**src/rtl/seven_segment_decoder_if.sv**
```systemverilog
// Display-bus sample inputs and decoded frame outputs of the seven-segment readback monitor.
interface seven_segment_decoder_if #(
  parameter int unsigned NUM_DIGITS = 4
);
  logic                    sample_en;
  logic [6:0]              seg_in;
  logic [NUM_DIGITS-1:0]   dig_sel;
  logic                    err_clr;
  logic [4*NUM_DIGITS-1:0] digits_out;
  logic                    frame_valid;
  logic                    pattern_err;
  logic                    sel_err;

  modport master (
    output sample_en, seg_in, dig_sel, err_clr,
    input  digits_out, frame_valid, pattern_err, sel_err
  );

  modport slave (
    input  sample_en, seg_in, dig_sel, err_clr,
    output digits_out, frame_valid, pattern_err, sel_err
  );
endinterface

```
**src/rtl/seven_segment_decoder.sv**
```systemverilog
// Recovers BCD digits from a multiplexed seven-segment bus: debounces each
// {segments, digit select} pattern and publishes a full frame atomically.
module seven_segment_decoder #(
  parameter int unsigned NUM_DIGITS = 4,
  parameter int unsigned STABLE_CNT = 3
) (
  input  logic clk,
  input  logic reset,
  seven_segment_decoder_if.slave bus
);
  localparam int unsigned CW = $clog2(STABLE_CNT + 1);
  localparam int unsigned DW = 4 * NUM_DIGITS;
  localparam logic [CW-1:0] STABLE_V = CW'(STABLE_CNT);

  // Returns {unrecognised, code}.
  function automatic logic [4:0] decode(input logic [6:0] s);
    case (s)
      7'h3F:   decode = 5'h00;
      7'h03:   decode = 5'h01;
      7'h6D:   decode = 5'h02;
      7'h67:   decode = 5'h03;
      7'h53:   decode = 5'h04;
      7'h76:   decode = 5'h05;
      7'h7E:   decode = 5'h06;
      7'h23:   decode = 5'h07;
      7'h7F:   decode = 5'h08;
      7'h77:   decode = 5'h09;
      7'h00:   decode = 5'h0F;
      7'h40:   decode = 5'h0E;
      default: decode = 5'h1E;
    endcase
  endfunction

  logic [6:0]            prev_seg, prev_seg_nxt;
  logic [NUM_DIGITS-1:0] prev_sel, prev_sel_nxt;
  logic [CW-1:0]         cnt, cnt_nxt, cnt_new;
  logic [DW-1:0]         shadow, shadow_nxt;
  logic [NUM_DIGITS-1:0] mask, mask_nxt;
  logic [DW-1:0]         digits_q, digits_nxt;
  logic                  frame_q, frame_nxt;
  logic                  perr_q, perr_nxt, perr_set;
  logic                  serr_q, serr_nxt, serr_set;
  logic                  same, commit, onehot, multi;
  logic [4:0]            dec;

  assign same    = (bus.seg_in == prev_seg) && (bus.dig_sel == prev_sel);
  assign cnt_new = same ? ((cnt == STABLE_V) ? cnt : cnt + CW'(1)) : CW'(1);
  // A saturated run of identical samples must not commit again.
  assign commit  = bus.sample_en && (cnt_new == STABLE_V) && !(same && (cnt == STABLE_V));
  assign onehot  = $onehot(bus.dig_sel);
  assign multi   = (bus.dig_sel != '0) && !onehot;
  assign dec     = decode(bus.seg_in);

  always_comb begin
    prev_seg_nxt = prev_seg;
    prev_sel_nxt = prev_sel;
    cnt_nxt      = cnt;
    shadow_nxt   = shadow;
    mask_nxt     = mask;
    digits_nxt   = digits_q;
    frame_nxt    = 1'b0;
    perr_set     = 1'b0;
    serr_set     = 1'b0;
    if (bus.sample_en) begin
      prev_seg_nxt = bus.seg_in;
      prev_sel_nxt = bus.dig_sel;
      cnt_nxt      = cnt_new;
    end
    if (commit && onehot) begin
      for (int unsigned i = 0; i < NUM_DIGITS; i++) begin
        if (bus.dig_sel[i]) shadow_nxt[4*i +: 4] = dec[3:0];
      end
      mask_nxt = mask | bus.dig_sel;
      perr_set = dec[4];
      if (&mask_nxt) begin
        digits_nxt = shadow_nxt;
        frame_nxt  = 1'b1;
        mask_nxt   = '0;
      end
    end else if (commit && multi) begin
      serr_set = 1'b1;
    end
    perr_nxt = (perr_q && !bus.err_clr) || perr_set;
    serr_nxt = (serr_q && !bus.err_clr) || serr_set;
  end

  always_ff @(posedge clk or posedge reset) begin
    if (reset) begin
      prev_seg <= '0;
      prev_sel <= '0;
      cnt      <= '0;
      shadow   <= '1;
      mask     <= '0;
      digits_q <= '1;
      frame_q  <= 1'b0;
      perr_q   <= 1'b0;
      serr_q   <= 1'b0;
    end else begin
      prev_seg <= prev_seg_nxt;
      prev_sel <= prev_sel_nxt;
      cnt      <= cnt_nxt;
      shadow   <= shadow_nxt;
      mask     <= mask_nxt;
      digits_q <= digits_nxt;
      frame_q  <= frame_nxt;
      perr_q   <= perr_nxt;
      serr_q   <= serr_nxt;
    end
  end

  assign bus.digits_out  = digits_q;
  assign bus.frame_valid = frame_q;
  assign bus.pattern_err = perr_q;
  assign bus.sel_err     = serr_q;
endmodule
```
**src/flat_wrapper.sv**
```systemverilog
// flat-port wrapper written by rule: the top's interface ports become plain ports
module seven_segment_decoder_flat 
#(
  parameter int unsigned NUM_DIGITS = 4,
  parameter int unsigned STABLE_CNT = 3
)
  (clk, reset, bus_sample_en, bus_seg_in, bus_dig_sel, bus_err_clr, bus_digits_out, bus_frame_valid, bus_pattern_err, bus_sel_err);
  seven_segment_decoder_if #(.NUM_DIGITS(NUM_DIGITS)) bus_i ();
  input  logic clk;
  input  logic reset;
  input wire logic [$bits(bus_i.sample_en)-1:0] bus_sample_en;
  input wire logic [$bits(bus_i.seg_in)-1:0] bus_seg_in;
  input wire logic [$bits(bus_i.dig_sel)-1:0] bus_dig_sel;
  input wire logic [$bits(bus_i.err_clr)-1:0] bus_err_clr;
  output wire logic [$bits(bus_i.digits_out)-1:0] bus_digits_out;
  output wire logic [$bits(bus_i.frame_valid)-1:0] bus_frame_valid;
  output wire logic [$bits(bus_i.pattern_err)-1:0] bus_pattern_err;
  output wire logic [$bits(bus_i.sel_err)-1:0] bus_sel_err;
  assign bus_i.sample_en = bus_sample_en;
  assign bus_i.seg_in = bus_seg_in;
  assign bus_i.dig_sel = bus_dig_sel;
  assign bus_i.err_clr = bus_err_clr;
  assign bus_digits_out = bus_i.digits_out;
  assign bus_frame_valid = bus_i.frame_valid;
  assign bus_pattern_err = bus_i.pattern_err;
  assign bus_sel_err = bus_i.sel_err;
  seven_segment_decoder #(.NUM_DIGITS(NUM_DIGITS), .STABLE_CNT(STABLE_CNT)) u_core (.clk(clk), .reset(reset), .bus(bus_i));
endmodule
```
**config.mk**
```make
export PLATFORM = ihp-sg13g2
export DESIGN_NAME = seven_segment_decoder_flat
export DESIGN_NICKNAME = d
export VERILOG_FILES = /design/src/rtl/seven_segment_decoder_if.sv /design/src/rtl/seven_segment_decoder.sv /design/src/flat_wrapper.sv
export SDC_FILE = /design/constraint.sdc
export NUM_CORES = 1
export LEC_CHECK = 0
export ABC_AREA = 1
export ABC_CLOCK_PERIOD_IN_PS = 1400
export BUFFER_PORTS_ARGS = -buffer_cell sg13g2_buf_2
export CAP_MARGIN = 20
export CORE_ASPECT_RATIO = 1.5
export CORE_UTILIZATION = 40
export CTS_BUF_LIST = sg13g2_buf_4
export CTS_CLUSTER_SIZE = 6
export DETAILED_ROUTE_END_ITERATION = 16
export GPL_TIMING_DRIVEN = 0
export HOLD_SLACK_MARGIN = 0.12
export SLEW_MARGIN = 20
export SYNTH_ARGS = -nofsm -noshare
export SYNTH_HDL_FRONTEND = slang
export SYNTH_SLANG_ARGS = --single-unit
export TNS_END_PERCENT = 50
```
**constraint.sdc**
```tcl
create_clock -name clk -period 1.4 [get_ports clk]
set_input_delay 0.28 -clock clk [delete_from_list [all_inputs] [get_ports clk]]
set_output_delay 0.28 -clock clk [all_outputs]
set_load 0.005 [all_outputs]
```
# Yosys cells after proc, flatten, opt, wreduce, memory -nomap -nowiden
# Index checks and enable logic that the tools add are counted.
# word_totals
regBits	52
in_bits	15
# op_classes
add_sub_neg	4
eq_ne	16
muxes	13
n_bitwise	1
reduce_logical	18
# op_table
op	n
$pmux 5 s12	1
$eq 7x7->1 const B	8
$mux 4	5
$eq 7x6->1 const B	2
$logic_and 1x1->1	9
$eq 7x2->1 const B	1
$eq 7x7->1	1
$logic_not 7->1	1
$mux 1	5
$reduce_and 5->1	1
$add 1x1->2	2
$eq 2x2->1 const B	2
$eq 4x4->1	1
$mux 2	2
$or 4x4->4	1
$reduce_and 4->1	1
$reduce_bool 4->1	1
$add 3x3->3	1
$eq 3x1->1 const B	1
$logic_not 1->1	3
$add 2x1->2 const B	1
$logic_or 1x1->1	2

# Longest topological paths before layout
# depth
depth_word	10
ltp_mapped	12
depth_no_buf	11

# Worst setup path before layout
# Ideal clock, no wire load.
# synth_timing
kind	input to register
start	input bus_dig_sel[3]
end	register u_core.digits_q[3], in the netlist u_core.bus.digits_out[3]
setup_time_ps	120
arrival_time_ps	1204
path_slack_ps	77
cell_stages	10
path_cell_list	buf_8 -> xor2_1 -> nor2_1 -> nand2_1 -> nor3_2 -> nand3_1 -> buf_4 -> buf_16 -> nand2_2 -> nor2b_1
# synth_between
elab_chain_cells	8
# synth_lines
element	line	text
from (decl)	flat_wrapper.sv:13	input wire logic [$bits(bus_i.dig_sel)-1:0] bus_dig_sel;
parallel branches: the longest is 7 deep, another holds $add 3x3->3	--	
$reduce_and 5->1 (no source line) *	--	
to (signal assigned)	seven_segment_decoder.sv:104	digits_q <= digits_nxt;
to (decl)	seven_segment_decoder.sv:39	logic [DW-1:0] digits_q, digits_nxt;
# Every way passes the cells marked *.
# A chain may end at the register's enable or synchronous reset.

# Worst setup path in the final report
# layout_timing
start	input bus_dig_sel[0]
end	register u_core.digits_q[2], in the netlist u_core.bus.digits_out[2]
# layout_between
elab_chain_cells	8
# layout_lines
element
parallel branches: the longest is 8 deep, another holds $add 3x3->3
# Several ways; the timed one is not identified.

==> summary.md <==
The worst hold path begins at bus_err_clr. Summed over all layers, the routed wires come to 10900 µm. The clock latency at the later pin of the worst-skew pair was 0.24 ns; the number of warnings reported in the yosys synthesis log was 1. The pre-antenna-repair detailed-routing pass consisted of 4 iterations. Final number of hold-violating endpoints: 0.

The highest ir drop seen on vdd came out at 4.92 mV. Of the cells placed in the final design, the portion with a size suffix greater than 1 is 22.1%. The largest clock skew in the final design came out at 0.00883 ns. The tools report the worst slack on hold paths as 0.184 ns. The finished layout holds 457 standard cells, fillers aside. For the leakage component of the power, the log shows 424 nW. Post-layout worst setup margin: -0.00527 ns. The run gives 16700 µm as the wire length of the first global-routing pass. Using the TritonRoute via totals, the vias-per-cell ratio works out to 5.89. Across every metal layer, demand over resource in global routing totals 6.79%. After detailed routing, the number of remaining DRC violations is 0. The worst hold path passes through 2 cells. For the maximum number of pins on one net before global-route repair, the log shows 9. For hold timing, the worst endpoint is u_core.bus.sel_err.

The flow ran to the end, but the final reports show violations. The number of design-rule violations left by the first detailed-router iteration is 177, and the hold-fix buffer count after cts is 0. The number of buffers between clock root and the deepest sink was 2. The number of cells traversed by the worst register-to-register path is 12. Startpoint of the worst register-to-register path: u_core.prev_seg[6]. TritonCTS created 9 clock buffers. The tools report the number of max-fanout violations in the final report as 0.

Measured against its own limit, the worst slew margin works out to 83.2%. After layout, the worst path uses 100% of the clock period. After detailed placement, the total cell area comes to 5670 µm². For this configuration, the core starts out at a cell density of 41.3%. The number of top-level pins came out at 34. Clock-pin slew was measured on the worst setup and hold paths at 0.05 ns.

Global routing used 18.8% of the available Metal2 tracks. Global routing finished with a remaining overflow of 0. The tools report the count of max-cap constraint violations as 0.

The number of register bits inferred by synthesis came out at 52. Dividing total power by cell area gives a power density of 430 nW/µm². The net count of the finished layout is 470. The die is 128 µm wide. The number of antenna violations at the first check in global routing was 0; the port buffer count was 28. The tools report the critical path capture point type as a register. Summing every instance area after synthesis gives 5230 µm². Number of placed instances, taps included: 413.

Summing all non-filler instances in the final layout gives an area of 6460 µm². The final reports fail on setup timing. The Metal3 usage was 9.25%. The gate count after technology mapping came out at 360. Metal2 is the most crowded layer.

The count of antenna-violating nets left after detailed routing is 0. Summed over all nets, the half-perimeter wirelength after detailed placement is 7840 µm. The wire length per cell came out at 23.8 µm. The core footprint is 12700 µm², and the count of vias placed by the detailed router is 2694. Setup violations remaining at the end of the flow were counted as 3. The number of antenna diodes in the final layout is 0.

The placement row count is 36, and the part of the Yosys area used for sequential elements is 48.7%. Synthesis produced a netlist with a net count of 375. The tools report the number of H-tree levels as 3.

Setup repair after global routing could not meet its margin everywhere. The full die area is 22500 µm². Routability-driven placement finished with a final weighted congestion of 0.468. The tightest min-delay check is of the in2reg type.

The worst setup path is launched from a primary input. Each instance of the synthesized netlist takes up on average 14.5 µm². Clock tree synthesis selected as its root buffer the cell buf_4. The tools report the count of different cell masters after synthesis as 29. The endpoint arrival time on the critical path is 1.53 ns. The number of global-route vias before repair is 2567. The maximum clock frequency is 712 MHz. At the pin with the least slew margin, the transition time is 0.421 ns.

TritonCTS built the clock tree. Relative to the synthesized area, the layout overhead comes to 23.4%. The pre-CTS worst setup slack is -0.811 ns. For the number of well-tap cells placed, the log shows 0.

The endpoint identified for the worst register-to-register timing path is u_core.bus.digits_out[2]. The maximum net fanout on the critical path was 8. In this run the vertical extent of the chip is 175 µm. The minimum clock period after layout is 1.41 ns, and the global-route track usage on Metal4 is 0%.

The critical path in this run is classified as in2reg. The final total negative setup slack is -0.0111 ns, and the number of pins exceeding their max-slew limit in the final report is 0. The register-to-register path setup slack was 0.07 ns.

Data on the critical path is required at its endpoint by 1.52 ns. The tree built by TritonCTS fans out to 52 sinks.
==> through the flow <==
| stage | util (%) | total power (W) |
|---|---|---|
| global route | 50.9 | 0.00287 |
| global placement | 43.3 | 0.00214 |
| CTS | 47.8 | 0.00275 |
| floorplan | - | 0.00209 |
| detailed placement | 44.7 | 0.00216 |
| finish | 50.9 | 0.00278 |
==> layer usage <==
| metal | part of all wire (%) | wire, µm | vias up |
|---|---|---|---|
| Metal5 | 0.23 | 25 | - |
| Metal4 | 5.6 | 614 | 2 |
| Metal3 | 38 | 4110 | 99 |
| Metal2 | 56 | 6130 | 1233 |
| Metal1 | - | - | 1360 |
==> layout make-up <==
cell class              count  area [µm²]
flip-flops and latches     52        2560
clock buffers               9         131
repair buffers             84         983
multi-input cells         241        2160
clock inverters             4        21.8
inverters                  54         327
plain buffers              13         276
fillers                   767        6220
==> how the worst max path moves through the flow <==
stage          depth (start not counted)  slack (ns)                       end            from
6_report                              14      -0.005  u_core.bus.digits_out[2]  bus_dig_sel[0]
5_1_grt                               14       -0.08  u_core.bus.digits_out[2]  bus_dig_sel[0]
4_1_cts                               15       0.001  u_core.bus.digits_out[2]  bus_dig_sel[3]
3_5_place_dp                          14       -0.81  u_core.bus.digits_out[2]  bus_dig_sel[3]
3_3_place_gp                           2       -0.46             u_core.cnt[1]           reset
2_1_floorplan                          1       0.002  u_core.bus.digits_out[0]           reset
==> synthesized netlist by cell type <==
| cell | n | area (µm²) |
|---|---|---|
| buf_8 | 5 | 118 |
| nand2_1 | 69 | 501 |
| nor2_1 | 49 | 356 |
| nor3_1 | 6 | 54.4 |
| nand2b_1 | 1 | 9.07 |
| buf_1 | 2 | 14.5 |
| nor2_2 | 6 | 65.3 |
| o21ai_1 | 25 | 227 |
| a21oi_1 | 17 | 154 |
| inv_1 | 51 | 278 |
| nor4_2 | 1 | 21.8 |
| buf_16 | 2 | 90.7 |
| mux2_1 | 1 | 18.1 |
| nor2b_2 | 1 | 12.7 |
| nand4_1 | 8 | 87.1 |
| xnor2_1 | 6 | 87.1 |
| buf_4 | 3 | 43.5 |
| nand3_1 | 19 | 172 |
| a22oi_1 | 2 | 21.7 |
| nor2b_1 | 17 | 154 |
| nor3_2 | 2 | 32.7 |
| nand2_2 | 3 | 32.7 |
| inv_4 | 1 | 10.9 |
| inv_2 | 2 | 14.5 |
| buf_2 | 1 | 9.07 |
| dfrbpq_1 | 52 | 2550 |
| or2_1 | 1 | 9.07 |
| and2_1 | 2 | 18.1 |
| xor2_1 | 5 | 72.6 |
==> timing repair <==
action	in CTS	in global routing
setup buffers	14	21
endpoints found under the setup margin	38	33
pin swaps	3	21
gates resized for setup	32	34
==> worst max-delay path, cell delays in order <==
cell     delay [ns]
buf_8          0.06
buf_8          0.09
nor2_2         0.08
o21ai_1        0.11
o21ai_1        0.12
buf_4          0.13
buf_16         0.07
nand3_1        0.07
buf_4          0.11
nor2b_2        0.10
buf_8          0.11
buf_16         0.07
nand3_1        0.09
nand2_1        0.05
==> report_power, final <==
| part | switching, W | internal [W] |
|---|---|---|
| logic | 0.000143 | 0.000118 |
| registers | 0.0000110 | 0.00192 |
| clock network | 0.000338 | 0.000246 |
==> cell usage in the layout, fill, tap and decap left out <==
cell,netlist,routed
nor2b_2,1,1
nand2b_1,1,1
a22oi_1,2,2
and2_2,0,1
buf_1,2,41
and2_1,2,1
a21oi_2,0,1
nor3_2,2,3
o21ai_1,25,25
nor2_1,49,44
dfrbpq_2,0,5
or2_1,1,1
mux2_1,1,1
a21oi_1,17,16
nand3_1,19,19
buf_16,2,8
nand2_2,3,9
dfrbpq_1,52,47
nor3_1,6,5
inv_1,51,54
nor2_2,6,11
buf_4,3,15
buf_2,1,33
nand4_1,8,8
buf_8,5,9
inv_2,2,1
inv_8,0,2
xor2_1,5,5
inv_4,1,1
xnor2_1,6,6
nor2b_1,17,17
nor4_2,1,1
nand2_1,69,63
==> flip-flops by register name (all words and copies together), names as in the netlist <==
register and flops:
u_core.bus.digits_out 16, u_core.shadow 16, u_core.prev_seg 7, u_core.mask 4, u_core.prev_sel 4, u_core.cnt 2
u_core.bus.frame_valid 1, u_core.bus.pattern_err 1, u_core.bus.sel_err 1
==> logic make-up after synthesis <==
logic type	share of synthesized area [%]
AO/OA/AOI/OAI	7.70
flip-flops	48.7
AND/OR/NAND/NOR	29.2
multiplexers	0.347
buffers and inverters	11.1
XOR/XNOR	3.05
(Power assumes the default switching activity.)
